`src/rtl/alu_operand_stage.sv`:
```
// alu_operand_stage
//
// Registered operand front end for the ALU adder. Each accepted beat is
// conditioned for add or subtract (B is inverted for subtract, carry-in is
// the subtract flag). Per-bit propagate and generate vectors are formed, and
// the result is stored in a 2-entry FIFO skid buffer that feeds the
// byte-wide carry-lookahead adder blocks downstream.
//
// Parameters:
//   WIDTH      operand width; must be a non-zero multiple of 8
//
// Ports:
//   clock      rising-edge clock
//   reset      asynchronous active-high reset
//   in_valid   upstream beat present
//   in_ready   stage can accept a beat (registered state only)
//   in_a       operand A
//   in_b       operand B
//   in_sub     1 = A - B, 0 = A + B
//   out_valid  head entry valid toward the adder
//   out_ready  adder accepts the head entry
//   out_x      adder operand x (= A)
//   out_y      adder operand y (= B or ~B)
//   out_p      per-bit propagate, x | y
//   out_g      per-bit generate, x & y
//   out_cin    carry into bit 0
//   out_sub    opcode carried alongside for flag logic
//
// Handshake: a transfer happens on a rising edge where valid and ready are
// both high. Once valid is raised, the payload must stay stable until that
// transfer occurs. Ready never depends combinationally on valid on the same
// side.
module alu_operand_stage #(
  parameter int WIDTH = 32
) (
  input  logic             clock,
  input  logic             reset,
  input  logic             in_valid,
  output logic             in_ready,
  input  logic [WIDTH-1:0] in_a,
  input  logic [WIDTH-1:0] in_b,
  input  logic             in_sub,
  output logic             out_valid,
  input  logic             out_ready,
  output logic [WIDTH-1:0] out_x,
  output logic [WIDTH-1:0] out_y,
  output logic [WIDTH-1:0] out_p,
  output logic [WIDTH-1:0] out_g,
  output logic             out_cin,
  output logic             out_sub
);

  typedef struct packed {
    logic [WIDTH-1:0] x;
    logic [WIDTH-1:0] y;
    logic [WIDTH-1:0] p;
    logic [WIDTH-1:0] g;
    logic             cin;
    logic             sub;
  } entry_t;

  entry_t     mem_q [2];
  entry_t     mem_d [2];
  logic       rd_ptr_q, rd_ptr_d;
  logic       wr_ptr_q, wr_ptr_d;
  logic [1:0] count_q, count_d;

  entry_t     new_entry;
  entry_t     head_entry;
  logic       head_idx;
  logic       push;
  logic       pop;

  // Bitwise conditioning of the incoming beat; no width growth.
  always_comb begin
    new_entry     = '0;
    new_entry.x   = in_a;
    new_entry.y   = in_sub ? ~in_b : in_b;
    new_entry.p   = new_entry.x | new_entry.y;
    new_entry.g   = new_entry.x & new_entry.y;
    new_entry.cin = in_sub;
    new_entry.sub = in_sub;
  end

  assign in_ready  = (count_q != 2'd2);
  assign out_valid = (count_q != 2'd0);
  assign push      = in_valid & in_ready;
  assign pop       = out_valid & out_ready;

  // When empty, the read pointer has already moved past the last popped
  // entry. Look one slot back so the outputs keep showing the last popped
  // beat. After reset both slots are zero, so either slot yields zeros.
  assign head_idx   = (count_q == 2'd0) ? ~rd_ptr_q : rd_ptr_q;
  assign head_entry = mem_q[head_idx];

  assign out_x   = head_entry.x;
  assign out_y   = head_entry.y;
  assign out_p   = head_entry.p;
  assign out_g   = head_entry.g;
  assign out_cin = head_entry.cin;
  assign out_sub = head_entry.sub;

  always_comb begin
    mem_d[0] = mem_q[0];
    mem_d[1] = mem_q[1];
    rd_ptr_d = rd_ptr_q;
    wr_ptr_d = wr_ptr_q;
    count_d  = count_q;

    if (push) begin
      mem_d[wr_ptr_q] = new_entry;
      wr_ptr_d        = ~wr_ptr_q;
    end
    if (pop) begin
      rd_ptr_d = ~rd_ptr_q;
    end

    case ({push, pop})
      2'b10:   count_d = count_q + 2'd1;
      2'b01:   count_d = count_q - 2'd1;
      default: count_d = count_q;
    endcase
  end

  // Storage is reset as well, so the data outputs read zero as soon as
  // reset asserts without waiting for a clock edge.
  always_ff @(posedge clock or posedge reset) begin
    if (reset) begin
      mem_q[0] <= '0;
      mem_q[1] <= '0;
      rd_ptr_q <= 1'b0;
      wr_ptr_q <= 1'b0;
      count_q  <= 2'd0;
    end else begin
      mem_q[0] <= mem_d[0];
      mem_q[1] <= mem_d[1];
      rd_ptr_q <= rd_ptr_d;
      wr_ptr_q <= wr_ptr_d;
      count_q  <= count_d;
    end
  end

endmodule

```
`config.mk`:
```
export PLATFORM = ihp-sg13g2
export DESIGN_NAME = alu_operand_stage
export DESIGN_NICKNAME = d
export VERILOG_FILES = /design/src/rtl/alu_operand_stage.sv
export SDC_FILE = /design/constraint.sdc
export NUM_CORES = 1
export LEC_CHECK = 0
export CORE_UTILIZATION = 30
export CTS_CLUSTER_SIZE = 6
export DETAILED_ROUTE_END_ITERATION = 7
export DONT_BUFFER_PORTS = 1
export PLACE_DENSITY_LB_ADDON = 0.15
export SYNTH_ARGS = -nofsm -noshare
export SYNTH_HDL_FRONTEND = slang
export SYNTH_SLANG_ARGS = --single-unit
```
`constraint.sdc`:
```
create_clock -name clock -period 6.2 [get_ports clock]
set_clock_uncertainty 0.1 [all_clocks]
set_input_delay 0.62 -clock clock [delete_from_list [all_inputs] [get_ports clock]]
set_output_delay 0.62 -clock clock [all_outputs]
set_load 0.03 [all_outputs]
```
==> results of run 1 <==
path summary, 6_finish.rpt:
kind | slack [ns] | startpoint | end
max | 3.05 | count_q[0] | out_y[2]
min reg2reg | 0.20 | rd_ptr_q | rd_ptr_q
max reg2reg | 4.03 | count_q[1] | mem_q[196]
min in group asynchronous | 0.49 | reset | mem_q[102]
max in group asynchronous | 4.30 | reset | mem_q[16]
min | 0.20 | rd_ptr_q | rd_ptr_q
flip-flops by register name, indices dropped and copies added (netlist names):
name,count
mem_q,258
count_q,2
wr_ptr_q,1
rd_ptr_q,1
where the power goes:
group / switching [W] / internal [W]
sequential: 0.000301 / 0.00342
clock: 0.000566 / 0.00122
combinational: 0.00141 / 0.00114
per-stage QoR:
step,total power (W),setup slack (ns),std cells,utilization (%),cell area (sq um)
2_1_floorplan,0.006217,0.8469,820,-,22480
3_3_place_gp,0.006376,3.323,867,29.39,21840
3_5_place_dp,0.006367,3.238,867,29.39,21840
4_1_cts,0.008172,2.863,925,32.61,24240
5_1_grt,0.008432,2.725,925,32.61,24240
6_report,0.008060,3.053,925,32.61,24240
cell type report:
class / instances / area [sq um] / share of cell area (%)
sequential: 262 / 12840 / 52.95
clock inverter: 1 / 7.258 / 0.02994
clock buffer: 57 / 2390 / 9.858
timing repair buffer: 100 / 725.8 / 2.994
multi-input combinational: 502 / 8265 / 34.09
inverter: 3 / 18.14 / 0.07485
layout by cell type, fill, tap and decap left out:
master and n:
o21ai_1 2, and3_1 1, inv_2 2, nor3_2 1, xnor2_1 2, and2_1 33
nand2_1 2, nand2b_1 1, nor2_1 1, inv_1 2, nand3_1 1, buf_16 48
nor2b_1 1, mux2_1 387, buf_1 100, dfrbpq_1 262, xor2_1 33, a21oi_1 3
nor2b_2 1, or2_1 33, buf_8 9
layer usage:
metal	vias up	global-route usage (%)	part of all wire (%)	wire, um
Metal2	3076	13.29	50	21400
Metal4	0	0	0.17	74
Metal5	-	0	0	0
Metal1	3313	-	-	-
Metal3	12	10.43	49	20950
cells by family after synthesis:
family                 synth area share, %
buffers and inverters                6.142
AND/OR/NAND/NOR                      3.067
AO/OA/AOI/OAI                       0.2018
flip-flops                           57.09
XOR/XNOR                             2.260
multiplexers                         31.23
==> results_dict.tcl, run 1 <==
set metrics [dict create \
    status "finished clean" \
    pin_count 201 \
    min_path_type "register to register" \
    viasPerCell 6.920 \
    synth.top_cell.area_share_pct 57.09 \
    relSlewSlack_pct 78.25 \
    syn-num-nets 889 \
    grt.total_usage_pct 5.875 \
    route.detailed.drc 0 \
    reg2reg_depth 8 \
    drt_iter0_markers 172 \
    cts.path.max_buffers 3 \
    path_max_fanout 8 \
    slowest_delay_ns 0.50 \
    dp_hpwl_um 32300 \
    rsz0062_at_grt "no" \
    cp.arrival_ns 2.43 \
    path_clk_slew_ns 0.03 \
    nets 991 \
    synth_seq_cells 262 \
    critPathSlowestCell "xor2_1" \
    row_count 72 \
    tns_ns 0 \
    drtPass1Iterations 4 \
    h-tree-depth 3 \
    synthTopCellsByArea "dfrbpq_1 57%, mux2_1 31%, buf_16 2.6%" \
    antenna_cells 0 \
    cap_violations 0 \
    grt_max_degree 35 \
    synth_most_common_cell "mux2_1" \
    cp_top_family "buffers and inverters" \
    drt_wl_total_um 42430 \
    wl_per_cell_um 45.86 \
    maxSlewViolCount 0 \
    ctsHoldBuffers 0 \
    yosys_warnings 1 \
    drv_fanout 0 \
    drive_gt1_share_pct 6.595 \
    hold_viol_final 0 \
    via_count 6401 \
    grt_pass1_vias 7598 \
    n_tap_cell 0 \
    postSynthCellCount 820 \
    cts_setup_buffers 0 \
    grt-ovfl-total 0 \
    fillCellCount 4581 \
    antenna_left 0 \
    syn_area_sq_mm 0.02248 \
    cp-start-kind "register" \
    root_buffer "buf_8" \
    coreArea_sq_mm 0.07433 \
    crit_path_frequent_cell "buf_1" \
    crit_path_end_kind "output port" \
    numCtsBuffers 53 \
    antenna_found_initial 1 \
    ys_types 23 \
    setup_viol 0 \
    clock-sinks 262 \
    cts_resized 0 \
    start_util_pct 30.24 \
    cts_tree "built" \
    fp.dieH_um 308.7 \
    synth_area_leader_cell "dfrbpq_1" \
    critical_path_class "register to output port" \
    die_w_um 308.7 \
    dieArea_sq_mm 0.09532 \
    synth_common_cells "387 x mux2_1, 262 x dfrbpq_1, 33 x and2_1, 33 x or2_1, 33 x xor2_1" \
    path_depth 6 \
    power_density_mw_per_mm2 332.5 \
    crit_path_cell_trace "or2_1 > xor2_1 > buf_1 > buf_1 > buf_1 > mux2_1" \
    p_leak_nw 3323 \
    min_period_over_period_pct 50.77 \
    area_growth_pct 7.829 \
    port_buffers 0 \
    place_congestion 0.5082 \
    grt_pass1_wl_um 62240 \
    worst_slew_pin_slew_ns 0.5453 \
    synth_flop_cell "dfrbpq_1" \
    clock_latency_ns 0.33 \
    worstPathRequired_ns 5.48 \
    crit_buf_inv 3 \
    holdPathStages 1 \
    fin_crit_ns 3.148 \
    post_synth.cell_area_avg_sq_um 27.42 \
    ir_drop_v 0.002465 \
    holdWs_ns 0.1957 \
    fmax_mhz 317.7 \
    ys_seq_area_share_pct 57.09 \
]
Power figures use the tool's default switching activity.
==> inputs of run 2 (changes only) <==
- ABC_AREA: not set -> 1
- clock period: 6.2 -> 3.2 ns (I/O delays scaled with it)
==> results_dict.tcl, run 2 <==
set metrics [dict create \
    dieArea_sq_mm 0.1071 \
    n_tap_cell 0 \
    postSynthCellCount 1720 \
    viasPerCell 5.753 \
    drtPass1Iterations 5 \
    postLayoutCoreUtil_pct 33.32 \
    gr-usage-metal2_pct 16.66 \
    cp.arrival_ns 2.02 \
    dp_hpwl_um 50140 \
    drt_iter0_markers 442 \
    crit_path_frequent_cell "buf_1" \
    grtUsagemetal3_pct 14.63 \
    setup_viol 0 \
    nets 1958 \
    synth_common_cells "968 x nand2_1, 262 x dfrbpq_1, 132 x nand3_1" \
    rsz0062_at_grt "no" \
    route.detailed.drc 0 \
    row_count 76 \
    synth.top_cell.area_share_pct 50.10 \
    cp_top_family "buffers and inverters" \
    busiest_layer "Metal2" \
    largest_reg_flops 258 \
    final_design_area_no_fill_sq_mm 0.02794 \
    cap_violations 0 \
    hold_viol_final 0 \
    place_area_sq_mm 0.02478 \
    fin_crit_ns 2.441 \
    regMostFlops "mem_q" \
    final_cell_mix "968 x nand2_1, 262 x dfrbpq_1, 183 x buf_1, 132 x nand3_1, 104 x nand2_2" \
    grt-ovfl-total 0 \
    grt.total_usage_pct 7.805 \
    yosys_warnings 1 \
    maxSlewViolCount 0 \
    crit_path_end_kind "output port" \
    drive_gt1_share_pct 9.144 \
    reg_top3 "mem_q x258, count_q x2" \
    synth_area_leader_cell "dfrbpq_1" \
    cp-startpoint "count_q[1]" \
    port_buffers 0 \
    critical_path_class "register to output port" \
    pin_count 201 \
    worst_slew_pin_slew_ns 0.5816 \
    min_path_type "input port to register" \
    drv_fanout 0 \
    slowest_delay_ns 0.23 \
    status "finished clean" \
    place_congestion 0.4930 \
    antenna_left 0 \
    relSlewSlack_pct 76.80 \
    regToRegStartpoint "count_q[0]" \
    ys_types 18 \
    synth_most_common_cell "nand2_1" \
    critPathSlowestCell "dfrbpq_1" \
    clock-sinks 262 \
    power_density_mw_per_mm2 589.2 \
    clock_latency_ns 0.27 \
    wl_per_cell_um 33.74 \
    cts.path.max_buffers 3 \
    coreArea_sq_mm 0.08384 \
    tns_ns 0 \
    path_clk_slew_ns 0.02 \
    crit_path_cell_trace "inv_4 > nand2_2 > nand2_2 > buf_1 > buf_1 > buf_1 > buf_1 > buf_1 > nand3_1 > nand2_1" \
    crit_buf_inv 6 \
    numCtsBuffers 53 \
    synthTopCellsByArea "dfrbpq_1 50%, nand2_1 27%, buf_8 5.2%" \
    grt_pass1_wl_um 93380 \
    syn-num-nets 1789 \
    root_buffer "buf_16" \
    drt_wl_total_um 63980 \
    syn_area_sq_mm 0.02562 \
    synth_flop_cell "dfrbpq_1" \
    grt_pass1_vias 11830 \
    antenna_found_initial 0 \
    hp-start "in_a[26]" \
    min_period_over_period_pct 76.27 \
    cp-start-kind "register" \
    start_util_pct 30.56 \
    grt_max_degree 35 \
    fp.dieH_um 327.2 \
    fmax_mhz 409.7 \
    p_leak_nw 3622 \
    worstPathRequired_ns 2.78 \
    h-tree-depth 3 \
    die_w_um 327.2 \
    post_synth.cell_area_avg_sq_um 14.89 \
    area_growth_pct 9.052 \
    synth_seq_cells 262 \
    ys_seq_area_share_pct 50.10 \
    cts_setup_buffers 0 \
    final_common_cell "nand2_1" \
    use_metal4_pct 0 \
    via_count 10910 \
    ir_drop_v 0.01259 \
    cts_tree "built" \
    fillCellCount 5587 \
    path_max_fanout 8 \
]
[run 2: cells by family after synthesis]
| family | share of synthesized area [%] |
|---|---|
| AND/OR/NAND/NOR | 37.65 |
| flip-flops | 50.10 |
| buffers and inverters | 10.21 |
| XOR/XNOR | 1.926 |
| AO/OA/AOI/OAI | 0.1062 |
[run 2: timing repair]
| action | CTS | global route |
|---|---|---|
| hold endpoints to repair | 33 | 11 |
| resized for setup | 0 | 0 |
| hold buffers | 23 | 10 |
[run 2: area by class of cell]
class	count	area (sq um)	area share [%]
diodes	4	21.77	0.07794
clock buffers	57	2586	9.255
clock inverters	1	7.258	0.02598
inverters	71	399.2	1.429
multi-input cells	1279	10170	36.39
flip-flops and latches	262	12840	45.94
repair buffers	222	1921	6.878
[run 2: metrics by stage]
stage / cells / total power [W] / hold WS [ns] / worst slack (ns)
2_1_floorplan: 1720 / 0.01207 / 0.1703 / 0.3334
3_3_place_gp: 1801 / 0.01284 / 0.1830 / 1.074
3_5_place_dp: 1801 / 0.01287 / 0.1836 / 1.015
4_1_cts: 1882 / 0.01667 / 0.000007050 / 0.6776
5_1_grt: 1892 / 0.01744 / 0.00004030 / 0.4933
6_report: 1896 / 0.01646 / 0.04797 / 0.7595
[run 2: power by group]
| group | total (W) | internal (W) | switching, W |
|---|---|---|---|
| clock | 0.00375 | 0.00259 | 0.00116 |
| combinational | 0.00553 | 0.00136 | 0.00417 |
| sequential | 0.00718 | 0.00657 | 0.000609 |
| total | 0.0165 | 0.0105 | 0.00594 |
[run 2: final timing paths]
check,slack [ns],depth (start not counted),to
min reg2reg,0.19,2,mem_q[72]
max,0.76,10,out_p[24]
min,0.05,2,mem_q[254]
min in group asynchronous,0.31,2,mem_q[158]
max in group asynchronous,1.88,5,mem_q[96]
max reg2reg,1.35,8,mem_q[222]
[run 2: per-layer routing]
| metal | routed length, um | share of wire (%) |
|---|---|---|
| Metal4 | 717 | 1.1 |
| Metal5 | 0 | 0 |
| Metal3 | 33670 | 53 |
| Metal2 | 29590 | 46 |
[run 2: worst reg2reg max path: cells and delay by family (launching register included)]
family / cells / stage delay, ns
simple gates: 4 / 0.73
buf+inv: 4 / 0.67
flops: 1 / 0.23
==> inputs of run 3 (changes only) <==
- clock period: 3.2 -> 2.05 ns (I/O delays scaled with it)
==> results_dict.tcl, run 3 (synthesis results as in run 2) <==
set metrics [dict create \
    status "complete, but fails checks" \
    violations "hold timing" \
    wl_per_cell_um 31.39 \
    clock_latency_ns 0.27 \
    p_switching_w 0.009656 \
    grt_pass1_wl_um 94520 \
    dp.cells 1953 \
    drt_wl_total_um 64430 \
    regMostFlops "mem_q" \
    h-tree-depth 3 \
    cp-start-kind "register" \
    setup_viol 0 \
    worst_slew_pin_slew_ns 0.4912 \
    antenna_found_initial 0 \
    holdPathStages 2 \
    combPwrFrac_pct 39.9 \
    fmax_mhz 535.5 \
    fp.dieH_um 327.2 \
    critical_path_class "register to output port" \
    n_tap_cell 0 \
    row_count 76 \
    die_w_um 327.2 \
    pin_count 201 \
    dp_hpwl_um 50420 \
    area_growth_pct 17.89 \
    pwr-share-clk_pct 20.6 \
    rsz0062_at_grt "no" \
    multi_input_area_sq_mm 0.01017 \
    hold_end "mem_q[130]" \
    start_util_pct 30.56 \
    port_buffers 0 \
    grt_pass1_vias 12320 \
    grt-ovfl-total 0 \
    cap_violations 0 \
    tns_ns 0 \
    viasPerCell 5.574 \
    power_density_mw_per_mm2 938.1 \
    min_period_over_period_pct 91.10 \
    path_clk_slew_ns 0.02 \
    fillCellCount 5497 \
    power.total_w 0.02833 \
    cts_tree "built" \
    hold_viol_final 2 \
    antenna_cells 0 \
    path_max_fanout 8 \
    drt_iter0_markers 448 \
    fin_cells 2053 \
    drv_fanout 0 \
    fin_crit_ns 1.868 \
    holdWs_ns -0.02652 \
    via_count 11440 \
    cts.path.max_buffers 3 \
    p_sw_share_pct 34.08 \
    drtPass1Iterations 4 \
    clock-sinks 262 \
    drive_gt1_share_pct 17.10 \
    coreArea_sq_mm 0.08384 \
    relSlewSlack_pct 80.41 \
    min_path_type "input port to register" \
    place_congestion 0.4951 \
    antenna_left 0 \
    r2r-end "mem_q[42]" \
    r2r_slack_ns 0.46 \
    dieArea_sq_mm 0.1071 \
    cp.arrival_ns 1.56 \
    grt.total_usage_pct 7.823 \
    crit_path_end_kind "output port" \
    route.detailed.drc 0 \
    numCtsBuffers 53 \
    reg_top3 "mem_q x258, count_q x2" \
    p_leak_nw 3521 \
    nets 2119 \
    final_common_cell "nand2_1" \
    p_seq_share_pct 39.4 \
    final_cell_mix "968 x nand2_1, 260 x dfrbpq_1, 166 x buf_1, 134 x buf_4, 132 x nand3_1" \
    p_int_w 0.01867 \
    ir_drop_v 0.03144 \
    maxSlewViolCount 0 \
    regToRegStartpoint "count_q[0]" \
    reg2reg_depth 7 \
    worstPathRequired_ns 1.75 \
    grt_max_degree 35 \
    hp-start "in_sub" \
    root_buffer "buf_16" \
    largest_reg_flops 258 \
    ff_latch_area_sq_mm 0.01284 \
]
[run 3: power by group through the flow]
stage               combinational, W  clock [W]  sequential (W)
global placement              0.0114          0          0.0112
floorplan                    0.00785          0          0.0110
global route                  0.0125    0.00611          0.0113
CTS                           0.0115    0.00590          0.0112
finish                        0.0113    0.00584          0.0112
detailed placement            0.0114          0          0.0112
[run 3: critical path, stage by stage, from the launching register on]
cell	delay, ns
dfrbpq_2	0.21
inv_4	0.04
nand2_2	0.10
nand2_2	0.14
nand2_2	0.07
buf_4	0.11
buf_2	0.18
buf_2	0.21
nand2_2	0.06
nand2_1	0.05
buf_4	0.11
[run 3: routing by layer]
metal   vias to the layer above  routed length (um)  global-route usage (%)
Metal5                        -                   0                       0
Metal4                        0                1393                  0.1149
Metal3                       99               33270                   14.50
Metal2                     5247               29770                   16.79
Metal1                     6097                   -                       -
[run 3: stage by stage]
| stage | setup WS, ns | area, sq um | utilization (%) | hold slack, ns |
|---|---|---|---|---|
| floorplan | 0.3876 | 25620 | - | 0.1703 |
| finish | 0.1824 | 30200 | 36.02 | -0.02652 |
| CTS | 0.005442 | 30110 | 35.91 | 0.0009122 |
| global route | 0.001245 | 30200 | 36.02 | 0.008618 |
| global placement | 0.3341 | 26930 | 32.12 | 0.1822 |
| detailed placement | 0.2805 | 26930 | 32.12 | 0.1835 |
[run 3: final cells by class]
class	instances	share of cell area [%]
clock buffer	57	8.561
clock inverter	1	0.02403
inverter	71	1.334
multi-input combinational	1279	33.66
sequential	262	42.51
timing repair buffer	383	13.91
[run 3: worst max path at each step]
stage,start,end,depth (start not counted)
final,count_q[0],out_y[8],10
after global routing,count_q[0],out_y[2],10
after CTS,count_q[1],out_y[22],9
after detailed placement,count_q[1],out_y[8],9
after global placement,count_q[1],out_p[30],9
after floorplan,reset,count_q[0],1
[run 3: timing repair]
action / in CTS / in global routing
hold buffers: 35 / 0
resized for setup: 5 / 16
setup buffers: 0 / 8
hold endpoints to repair: 100 / 0
pin swaps: 0 / 3
setup endpoints to repair: 18 / 81
